$ cat src/rtl/bit_destuffer.sv
// Receive-side bit destuffer: tracks equal-bit runs, flags stuff bits,
// detects stuff errors and emits the destuffed stream plus SOF pulse.
module bit_destuffer #(
  parameter int STUFF_LEN = 5,
  parameter int EOF_LEN   = 7,
  parameter int IDLE_LEN  = 11
) (
  input  logic sp,
  input  logic reset,
  input  logic rxBit,
  input  logic stuffEn,
  output logic isStuff,
  output logic bitOut,
  output logic bitValid,
  output logic sofDet,
  output logic stuffErr
);

  localparam int RUN_W = $clog2(STUFF_LEN) + 1;
  localparam logic [RUN_W-1:0] RUN_MAX = RUN_W'(STUFF_LEN);
  localparam logic [RUN_W-1:0] RUN_ONE = RUN_W'(1);
  localparam logic [3:0] REC_MAX = 4'(IDLE_LEN);
  localparam logic [3:0] REC_EOF = 4'(EOF_LEN);

  typedef enum logic [1:0] {
    S_IDLE,
    S_ACTIVE,
    S_TAIL,
    S_ERROR
  } state_t;

  state_t           state_q, state_d;
  logic             stuff_q, stuff_d;
  logic             bit_out_q, bit_out_d;
  logic             valid_q, valid_d;
  logic             sof_q, sof_d;
  logic             err_q, err_d;
  logic             last_q, last_d;
  logic [RUN_W-1:0] run_q, run_d;
  logic [3:0]       rec_q, rec_d;

  logic [RUN_W-1:0] run_next;
  logic [3:0]       rec_next;
  logic             same_bit;

  assign same_bit = (rxBit == last_q);

  // Both counters saturate so they can never wrap back into range.
  always_comb begin
    run_next = RUN_ONE;
    if (same_bit) begin
      run_next = (run_q >= RUN_MAX) ? RUN_MAX : run_q + RUN_ONE;
    end
    rec_next = 4'd0;
    if (rxBit) begin
      rec_next = (rec_q >= REC_MAX) ? REC_MAX : rec_q + 4'd1;
    end
  end

  always_ff @(posedge sp or posedge reset) begin
    if (reset) begin
      state_q   <= S_IDLE;
      stuff_q   <= 1'b0;
      bit_out_q <= 1'b0;
      valid_q   <= 1'b0;
      sof_q     <= 1'b0;
      err_q     <= 1'b0;
      last_q    <= 1'b1;
      run_q     <= '0;
      rec_q     <= 4'd0;
    end else begin
      state_q   <= state_d;
      stuff_q   <= stuff_d;
      bit_out_q <= bit_out_d;
      valid_q   <= valid_d;
      sof_q     <= sof_d;
      err_q     <= err_d;
      last_q    <= last_d;
      run_q     <= run_d;
      rec_q     <= rec_d;
    end
  end

  always_comb begin
    state_d = state_q;
    unique case (state_q)
      S_IDLE: begin
        if (!rxBit) state_d = S_ACTIVE;
      end
      S_ACTIVE: begin
        if (stuff_q) begin
          if (same_bit) state_d = S_ERROR;
        end else if (!stuffEn) begin
          state_d = S_TAIL;
        end
      end
      S_TAIL: begin
        if (rec_next >= REC_EOF) state_d = S_IDLE;
      end
      S_ERROR: begin
        if (rec_next >= REC_MAX) state_d = S_IDLE;
      end
      default: state_d = S_IDLE;
    endcase
  end

  always_comb begin
    stuff_d   = 1'b0;
    bit_out_d = bit_out_q;
    valid_d   = 1'b0;
    sof_d     = 1'b0;
    err_d     = 1'b0;
    last_d    = last_q;
    run_d     = run_q;
    rec_d     = rec_q;
    unique case (state_q)
      S_IDLE: begin
        if (!rxBit) begin
          sof_d     = 1'b1;
          bit_out_d = 1'b0;
          valid_d   = 1'b1;
          last_d    = 1'b0;
          run_d     = RUN_ONE;
        end
      end
      S_ACTIVE: begin
        if (stuff_q) begin
          // A stuff bit must differ; when it does it opens the next run.
          if (same_bit) begin
            err_d = 1'b1;
            rec_d = {3'd0, rxBit};
          end else begin
            last_d = rxBit;
            run_d  = RUN_ONE;
          end
        end else begin
          bit_out_d = rxBit;
          valid_d   = 1'b1;
          last_d    = rxBit;
          run_d     = run_next;
          if (stuffEn && run_next == RUN_MAX) begin
            stuff_d = 1'b1;
          end else if (!stuffEn) begin
            rec_d = {3'd0, rxBit};
          end
        end
      end
      S_TAIL: begin
        bit_out_d = rxBit;
        valid_d   = 1'b1;
        rec_d     = rec_next;
      end
      S_ERROR: begin
        rec_d = rec_next;
      end
      default: ;
    endcase
  end

  assign isStuff  = stuff_q;
  assign bitOut   = bit_out_q;
  assign bitValid = valid_q;
  assign sofDet   = sof_q;
  assign stuffErr = err_q;

endmodule
$ cat config.mk
export PLATFORM = ihp-sg13g2
export DESIGN_NAME = bit_destuffer
export DESIGN_NICKNAME = d
export VERILOG_FILES = /design/src/rtl/bit_destuffer.sv
export SDC_FILE = /design/constraint.sdc
export NUM_CORES = 1
export LEC_CHECK = 0
export ABC_AREA = 1
export BUFFER_PORTS_ARGS = -buffer_cell sg13g2_buf_2
export CAP_MARGIN = 10
export CORE_AREA = 35 35 98 101
export DETAILED_ROUTE_END_ITERATION = 12
export DIE_AREA = 0 0 133 136
export PLACE_DENSITY_LB_ADDON = 0.25
export SLEW_MARGIN = 20
export SYNTH_ARGS = -nofsm -noshare
export SYNTH_HDL_FRONTEND = slang
export SYNTH_SLANG_ARGS = --single-unit
$ cat constraint.sdc
create_clock -name sp -period 1.03 [get_ports sp]
set_input_delay 0.103 -clock sp [delete_from_list [all_inputs] [get_ports sp]]
set_output_delay 0.103 -clock sp [all_outputs]
set_load 0.005 [all_outputs]
# After elaboration in Yosys (flattened, before gate mapping)
# Cells that the tools add are included.
dict set report word_totals {
  memories 0
  reg_bits 16
  input_bits 4
  word_cells 74
  latch_bits 0
  ramBits 0
  romBits 0
}
dict set report op_classes {
  magnitude_cmp 4
  shifts 0
  addsub 2
  n_eq_ne 13
  n_mul 0
  reduce_logical 10
  div 0
  mux 36
  bitwise 0
}
# cell n
set op_table {}
lappend op_table {{2-to-1 mux 4 bit} 11}
lappend op_table {{case mux 4 bit (2 select lines)} 2}
lappend op_table {{2-to-1 mux 1 bit} 13}
lappend op_table {{2-to-1 mux 2 bit} 6}
lappend op_table {{inequality test 3 bit (second input constant)} 4}
lappend op_table {{adder 4 x 1 -> 4 bit (second input constant)} 2}
lappend op_table {{greater-or-equal comparator 4 x 3 -> 1 bit (second input constant)} 2}
lappend op_table {{greater-or-equal comparator 4 bit (second input constant)} 2}
lappend op_table {{inequality test 2 bit (second input constant)} 4}
lappend op_table {{case mux 2 bit (4 select lines)} 1}
lappend op_table {{case mux 1 bit (3 select lines)} 2}
lappend op_table {{AND reduction 3 bit} 2}
lappend op_table {{AND reduction 5 bit} 1}
lappend op_table {{== test 2 bit (second input constant)} 2}
lappend op_table {{== test 4 x 3 -> 1 bit (second input constant)} 1}
lappend op_table {{AND reduction 4 bit} 1}
lappend op_table {{nonzero test 2 bit} 2}
lappend op_table {{nonzero test 3 bit} 1}
lappend op_table {{== test 2 x 1 -> 1 bit (second input constant)} 1}
lappend op_table {{logical NOT 2 bit} 1}
lappend op_table {{case mux 1 bit (2 select lines)} 1}
lappend op_table {{OR reduction 2 bit} 1}
lappend op_table {{== test 1 bit} 1}
lappend op_table {{logical AND 1 bit} 1}

# Logic depth before layout (Yosys ltp)
# Gate-level depths: netlist (run 1).
dict set report depth {
  depth_word 8
  ltp_mapped 9
}

# Worst setup path before layout (run 1)
# OpenSTA, ideal clock, no wires.
dict set report synth_path {
  path_kind {reg2reg}
  startpoint {register rec_q[0]}
  endpoint {register state_q[0]}
  stages_incl_launch_ff 10
  required_time_ns 0.911
  synth_period_minus_slack_ns 0.871
  t_arrival_ns 0.752
  path_slack_ns 0.159
  cell_sequence {dfrbpq_1 > nand2_2 > nand2_2 > nand2_2 > a21oi_2 > nand3_1 > nand2_1 > nand3_1 > nand2_1 > nand2_1}
}
dict set report synth_between {
  elab_chain_len 6
}
# item line
set synth_lines {}
lappend synth_lines {{start: declaration} 40} ;# logic [3:0] rec_q, rec_d;
lappend synth_lines {{start signal: assignment} 80} ;# rec_q <= rec_d;
lappend synth_lines {{adder 4 x 1 -> 4 bit or greater-or-equal comparator 4 bit (tied branches)} 56} ;# rec_next = (rec_q >= REC_MAX) ? REC_MAX : rec_q + 4'd1;
lappend synth_lines {{2-to-1 mux 4 bit (*)} 56}
lappend synth_lines {{2-to-1 mux 4 bit (*)} 55} ;# if (rxBit) begin
lappend synth_lines {{greater-or-equal comparator 4 bit or greater-or-equal comparator 4 x 3 -> 1 bit (tied branches)} {101, 98}}
lappend synth_lines {{inequality test 2 bit (no source line)} n/a}
lappend synth_lines {{AND reduction 5 bit (no source line) (*)} n/a}
lappend synth_lines {{end signal: assignment} 72} ;# state_q <= state_d;
lappend synth_lines {{end: declaration} 32} ;# state_t state_q, state_d;
# Every way passes the cells marked *; elsewhere a longest branch is shown, timed or not.
# A chain may end at the register's enable or synchronous reset.

# Final worst setup path (run 1)
dict set report layout_path {
  startpoint {register rec_q[1]}
  endpoint {register state_q[0]}
}
# The elaborated chain is that of the path after synthesis.

==> flow_summary.rst, run 1 <==
.. list-table::
   :header-rows: 1

   * - Metric
     - Value
   * - Crit path buffers/inverters
     - 1
   * - Crit share post-route
     - 0.945
   * - Die Area
     - 18,100 um^2
   * - Number of global-route vias before repair
     - 640
   * - Worst R2R Path Depth
     - 9
   * - Routed wl Metal4
     - between 60 and 70 um
   * - Class of the tightest hold or removal check
     - in2reg
   * - Critical Path Most Common Cell
     - sg13g2_nand2_2
   * - Critical path endpoint category
     - flop
   * - Total of flip-flops plus latches after synthesis
     - 15
   * - Total number of vias
     - 699
   * - Cts hold-fix bufs
     - 0
   * - Leading cell types by total area after synthesis
     - sg13g2_dfrbpq_1, sg13g2_nand2_1, sg13g2_inv_1
   * - Number of library cell types mapped by synthesis
     - 20
   * - Chip Width
     - 133 um
   * - Number of well-tap cells placed
     - 0
   * - Detailed placer's ending HPWL
     - 1810 um
   * - Power density cells
     - about 1200 nW/um^2
   * - Leakage dissipation
     - 139 nW
   * - Area fraction of the dominant cell type after synthesis
     - 0.502
   * - Total nets after synthesis
     - 102
   * - Cts bufs inserted
     - 5
   * - Overall die height
     - 136 um
   * - Share of total power in sequential cells
     - 0.574
   * - Row cnt
     - 16
   * - Switching pwr
     - 582 uW
   * - CTS H-Tree Depth
     - 2
   * - Fraction of final layout cells sized beyond drive strength 1
     - 0.273
   * - Max IR drop VDD
     - 5.10 mV
   * - DR WL Metal3
     - 1090 um
   * - Number of hold-slack violations in the final timing report
     - 0
   * - CP max-delay cell
     - sg13g2_dfrbpq_2
   * - Ordered cell list for the critical path
     - nand2_2 > nand2_2 > nand2_2 > a21oi_2 > nand3_1 > buf_1 > a21oi_2 > nand3_1 > nand2_1
   * - Seq/Total Area, Yosys
     - 0.502
   * - Post-Syn Instances
     - 98
   * - I/O pin cnt
     - 9
   * - Antenna violations before repair
     - 0
   * - Share of total power in combinational logic
     - 0.310
   * - Category of the critical setup timing path
     - reg2reg
   * - Primary flip-flop cell chosen by synthesis mapping
     - sg13g2_dfrbpq_1
   * - Worst setup timing slack at the placement stage
     - around 44 ps
   * - Clk slew on worst S/H paths
     - 50 ps
   * - Reg-to-Reg Start
     - rec_q[1]$_DFFE_PP0P_
   * - Area of the mapped netlist
     - 1460 um^2
   * - Result of the run
     - finished clean
   * - Clock share of power
     - 0.116
   * - Number of pins exceeding their max-slew limit in the final report
     - 0
   * - Finish-stage setup viols
     - 0
   * - CP Depth
     - 9
   * - Final wirelength
     - 2450 um
   * - Hold_sp
     - stuffEn
   * - Critical Path AT
     - 1050 ps
   * - Sinks on the clock net
     - 15
   * - Final global-route overflow total
     - 0
   * - Yosys warning count
     - 1
   * - Required @ worst endpoint
     - 1100 ps
   * - # port buffers
     - 8
   * - Routed WL per cell
     - 20.2 um
   * - Compound-Gate Fraction of Synth Area
     - 0.110
   * - DR iter-0 viols
     - 33
   * - Combinational family with the most area after synthesis
     - simple AND/OR/NAND/NOR gates
   * - XOR/XNOR share of the synthesized area
     - 0.0199
   * - Via density per instance
     - 5.78
   * - Post-synthesis area per instance
     - 14.9 um^2
   * - Slew @ Worst Pin
     - 238 ps
   * - Crit path from
     - rec_q[1]$_DFFE_PP0P_
   * - Clk buf depth
     - 2
   * - Worst Setup Start Kind
     - flop
   * - Highest cell delay on the worst timing path
     - 210 ps
   * - RSZ-0062 raised after global routing
     - yes
   * - Area fraction in and, or, nand and nor cells after synthesis
     - 0.263
   * - Number of max-fanout violations in the final report
     - 0
   * - Global-route usage over all layers
     - 0.0192
   * - Delay-heaviest family, CP
     - simple AND/OR/NAND/NOR gates
   * - Wire length of the first global-routing pass
     - about 3700 um
   * - Max-cap viol count
     - 0
   * - Max transition margin
     - 0.905
   * - Post-detailed-route DRC marker count
     - 0
   * - Final min period
     - 973 ps
   * - Number of stages on the worst hold path
     - 2
   * - Switching share of power
     - 0.294
   * - Area growth from synthesis to layout
     - 12.8%
   * - Clock root buffer master
     - sg13g2_buf_2
   * - Number of detailed-routing iterations run before antenna repair
     - 4
   * - Internal power component
     - between 1 and 1.5 mW
   * - Maximum clock frequency
     - 1030 MHz
   * - RD Place Congestion
     - 0.466
   * - Layout net count
     - roughly 130
   * - Largest net degree at the start of global routing
     - 9
   * - Area of the core region
     - between 3000 and 4000 um^2
   * - Critical path peak fanout
     - 4
   * - Maximum clock skew at final layout
     - 6.75 ps
   * - Fin Setup TNS
     - 0 ps
   * - Mux contribution to synthesized area
     - 0
   * - Clock insertion delay at the later pin of the skew report
     - 190 ps
   * - Starting utilization of the core area
     - 0.385
   * - Antenna diode count
     - 0
   * - CTS tree
     - done
   * - Post-synthesis cell type with the largest combined area
     - sg13g2_dfrbpq_1
   * - WL Metal2
     - ~1300 um
   * - Worst-case setup margin in the final layout
     - 57.0 ps
   * - Number of routed nets with antenna violations
     - 0
## synthesized netlist by cell type, types with 2 or more instances
cell	number
sg13g2_o21ai_1	10
sg13g2_dfrbpq_1	15
sg13g2_inv_2	2
sg13g2_nor3_1	4
sg13g2_nand2_1	20
sg13g2_nor2_2	2
sg13g2_a21oi_1	2
sg13g2_inv_1	17
sg13g2_a21oi_2	2
sg13g2_nand2_2	4
sg13g2_nand3_1	6
sg13g2_nor2_1	6
## per-layer routing
metal / share of wire / GRT usage / vias to the layer above
Metal1: - / - / 368
Metal4: 0.026 / 0 / 2
Metal3: 0.45 / 0.0317 / 17
Metal2: 0.52 / 0.0469 / 312
Metal5: 0.0033 / 0 / -
## power groups by stage
| stage | clock network, mW | logic, mW | registers [mW] |
|---|---|---|---|
| 2_1_floorplan | 0 | 0.472 | 1.11 |
| 3_3_place_gp | 0 | 0.546 | 1.13 |
| 3_5_place_dp | 0 | 0.544 | 1.14 |
| 4_1_cts | 0.234 | 0.550 | 1.13 |
| 5_1_grt | 0.259 | 0.691 | 1.15 |
| 6_report | 0.229 | 0.613 | 1.14 |
## worst paths after layout
check	to	slack, ps
max in group asynchronous	bitValid$_DFF_PP0_	590
min	isStuff$_DFF_PP0_	70
max	state_q[0]$_DFFE_PP0P_	60
min in group asynchronous	state_q[1]$_DFFE_PP0P_	310
min reg2reg	bitOut$_DFFE_PP0P_	310
max reg2reg	state_q[0]$_DFFE_PP0P_	60
## cell usage in the layout, fill, tap and decap left out, types with 5 or more instances in the layout
cell type	netlist	final
sg13g2_nand2_1	20	19
sg13g2_inv_1	17	17
sg13g2_buf_2	0	13
sg13g2_dfrbpq_1	15	11
sg13g2_o21ai_1	10	10
sg13g2_buf_1	0	9
sg13g2_nand3_1	6	6
sg13g2_nand2_2	4	5
## metrics by stage
stage	area (um^2)	hold WS, ps	power (mW)	std cells	utilization
floorplan	1460	159	1.58	98	-
global placement	1520	276	1.68	107	0.400
detailed placement	1520	280	1.68	107	0.400
CTS	1570	76.2	1.91	113	0.413
global route	1650	58.4	2.10	121	0.434
finish	1650	74.9	1.98	121	0.434
## registers in the layout, indices dropped and copies added (netlist names)
name / flops
state_q: 2
rec_q: 4
last_q: 1
isStuff: 1
run_q: 3
stuffErr: 1
bitOut: 1
bitValid: 1
sofDet: 1
## cells by family after synthesis
kind of cell | count (synthesis)
AND/OR/NAND/NOR | 45
buffers and inverters | 20
AO/OA/AOI/OAI | 16
flip-flops | 15
XOR/XNOR | 2
## what timing repair did
action | 4_1_cts | 5_1_grt
endpoints found under the setup margin | 0 | 8
gates resized for setup | 0 | 8
setup buffers | 0 | 8
## area by class of cell
type	count	area [um^2]
clock buffer	5	45.4
clock inverter	1	5.44
fill	245	2150
inverter	19	109
multi-input combinational	63	586
sequential	15	742
timing repair buffer	18	161
No activity file was read; power rests on OpenSTA's default activity.
==> run 2: changes to the inputs <==
CELL_PAD_IN_SITES_DETAIL_PLACEMENT = 1   (was default)
CELL_PAD_IN_SITES_GLOBAL_PLACEMENT = 1   (was default)
==> run 2 against run 1 <==
Die area is the same. Critical path depth is the same. Fmax increased by 0.27%. Clock skew down 1.9 ps. Core utilization increased by 0.33 points. Clock-buffer cell count did not move. Combinational power increased by 4.1%. Highest routed layer is now Metal4.
==> flow_summary.rst, run 2 (synthesis results as in run 1) <==
.. list-table::
   :header-rows: 1

   * - Metric
     - Value
   * - Final min period
     - a little under 1000 ps
   * - Layout net count
     - 128
   * - Starting utilization of the core area
     - 0.385
   * - Fin Setup TNS
     - 0 ps
   * - Cts hold-fix bufs
     - 0
   * - Max transition margin
     - 0.899
   * - Clock root buffer master
     - sg13g2_buf_2
   * - Overall die height
     - 136 um
   * - WL Metal2
     - 1540 um
   * - I/O pin cnt
     - 9
   * - Chip Width
     - 133 um
   * - Number of flip-flops in the largest register
     - 4
   * - Antenna violations before repair
     - 0
   * - Row cnt
     - 16
   * - Register with the most flip-flops
     - rec_q
   * - Sinks on the clock net
     - 15
   * - CTS tree
     - done
   * - Number of routed nets with antenna violations
     - 0
   * - Uppermost layer routed
     - Metal4
   * - Placed cell count
     - 111
   * - Number of standard cells in the layout, taps in and fillers out
     - 123
   * - Die Area
     - 18,100 um^2
   * - Total number of vias
     - 685
   * - Critical Path AT
     - 1030 ps
   * - Slew @ Worst Pin
     - 254 ps
   * - Class of the tightest hold or removal check
     - in2reg
   * - Maximum clock frequency
     - 1030 MHz
   * - Number of global-route vias before repair
     - 722
   * - Routed wl Metal4
     - 41 um
   * - Leakage dissipation
     - 128 nW
   * - Clk slew on worst S/H paths
     - roughly 50 ps
   * - Critical path endpoint category
     - flop
   * - Hold Slack
     - 89.3 ps
   * - Largest net degree at the start of global routing
     - 9
   * - Number of max-fanout violations in the final report
     - 0
   * - Final wirelength
     - 2760 um
   * - Ordered cell list for the critical path
     - buf_1 > nor2_2 > inv_1 > nor2_1 > nor2_2 > inv_1 > a21oi_2 > nand3_1 > nand2_1
   * - Number of hold-slack violations in the final timing report
     - 0
   * - Crit share post-route
     - 0.942
   * - Wire length of the first global-routing pass
     - between 4000 and 5000 um
   * - Required @ worst endpoint
     - 1090 ps
   * - Clk buf depth
     - 2
   * - Via density per instance
     - 5.57
   * - Routed WL per cell
     - 22.4 um
   * - Critical path peak fanout
     - 4
   * - Result of the run
     - finished clean
   * - DR WL Metal3
     - approximately 1200 um
   * - Post-detailed-route DRC marker count
     - 0
   * - Largest registers
     - rec_q (4), run_q (3), state_q (2)
   * - Max IR drop VDD
     - 31.1 mV
   * - RSZ-0062 raised after global routing
     - yes
   * - Cts bufs inserted
     - 5
   * - Clock insertion delay at the later pin of the skew report
     - 180 ps
   * - DR iter-0 viols
     - 31
   * - Highest cell delay on the worst timing path
     - approximately 200 ps
   * - Area growth from synthesis to layout
     - 13.6%
   * - Maximum clock skew at final layout
     - ~4.8 ps
   * - CP max-delay cell
     - sg13g2_dfrbpq_2
   * - Max-cap viol count
     - 0
   * - Fraction of final layout cells sized beyond drive strength 1
     - 0.260
   * - Power density cells
     - 1200 nW/um^2
   * - Layout Cell Area excl Fill
     - 1660 um^2
   * - Number of well-tap cells placed
     - 0
   * - Detailed placer's ending HPWL
     - 2170 um
   * - Area of the core region
     - 3800 um^2
   * - RD Place Congestion
     - roughly 0.47
   * - Final global-route overflow total
     - 0
   * - Finish-stage setup viols
     - 0
   * - Commonest cells after routing, fill and taps aside
     - sg13g2_nand2_1, sg13g2_inv_1, sg13g2_buf_2
   * - Number of pins exceeding their max-slew limit in the final report
     - 0
   * - Antenna diode count
     - 0
   * - # port buffers
     - 8
   * - Worst Setup Start Kind
     - flop
   * - Final Power
     - 2.00 mW
   * - CTS H-Tree Depth
     - 2
   * - Category of the critical setup timing path
     - reg2reg
   * - Number of detailed-routing iterations run before antenna repair
     - 4
   * - Global-route usage over all layers
     - 0.0215
   * - Area after DPL
     - between 1500 and 2000 um^2
   * - Commonest non-fill, non-tap cell in the layout
     - sg13g2_nand2_1
==> run 2: changes by cell type in the layout (fill, tap and decap cells not counted), sizes merged <==
| cell | before | now |
|---|---|---|
| buf | 23 | 25 |
==> run 2: area by class of cell <==
class | instances | area (um^2)
timing repair buffer | 20 | 176
fill | 285 | 2140
multi-input combinational | 63 | 586
clock inverter | 1 | 5.44
clock buffer | 5 | 45.4
inverter | 19 | 107
sequential | 15 | 742
==> run 2: metal layers <==
metal	global-route usage	vias up
Metal5	0	-
Metal4	0	0
Metal3	0.0362	8
Metal2	0.0515	302
Metal1	-	375
==> run 2: timing repair <==
item | 4_1_cts | 5_1_grt
gates resized for setup | 0 | 7
setup buffers | 0 | 6
endpoints found under the setup margin | 0 | 4
==> run 2: final timing paths <==
path / from / end / slack [ps] / cells past startpoint
min in group asynchronous: reset / rec_q[2]$_DFFE_PP0P_ / 340 / 2
hold / removal: stuffEn / isStuff$_DFF_PP0_ / 90 / 2
setup reg to reg: state_q[0]$_DFFE_PP0P_ / state_q[1]$_DFFE_PP0P_ / 60 / 9
hold reg to reg: run_q[2]$_DFFE_PP0P_ / isStuff$_DFF_PP0_ / 300 / 1
setup / recovery: state_q[0]$_DFFE_PP0P_ / state_q[1]$_DFFE_PP0P_ / 60 / 9
max in group asynchronous: reset / stuffErr$_DFF_PP0_ / 570 / 3
==> run 2: through the flow <==
step                 util  setup slack, ps
floorplan               -              159
global placement    0.407             73.0
detailed placement  0.407             59.1
CTS                 0.421             39.9
global route        0.437            -21.1
finish              0.437             59.6
==> run 2: power by group <==
group	switching, mW	total, mW	internal (mW)
Combinational	0.386	0.638	0.252
Sequential	0.0827	1.13	1.05
Clock	0.132	0.231	0.0989
Total	0.601	2.00	1.40
==> run 2: worst max-delay path: cells and delay by family (launching register included) <==
family,cells,cell delay [ps]
and+or+nand+nor,5,420
DFF,1,200
AOI/OAI and AO/OA,1,30
buffers and inverters,3,210
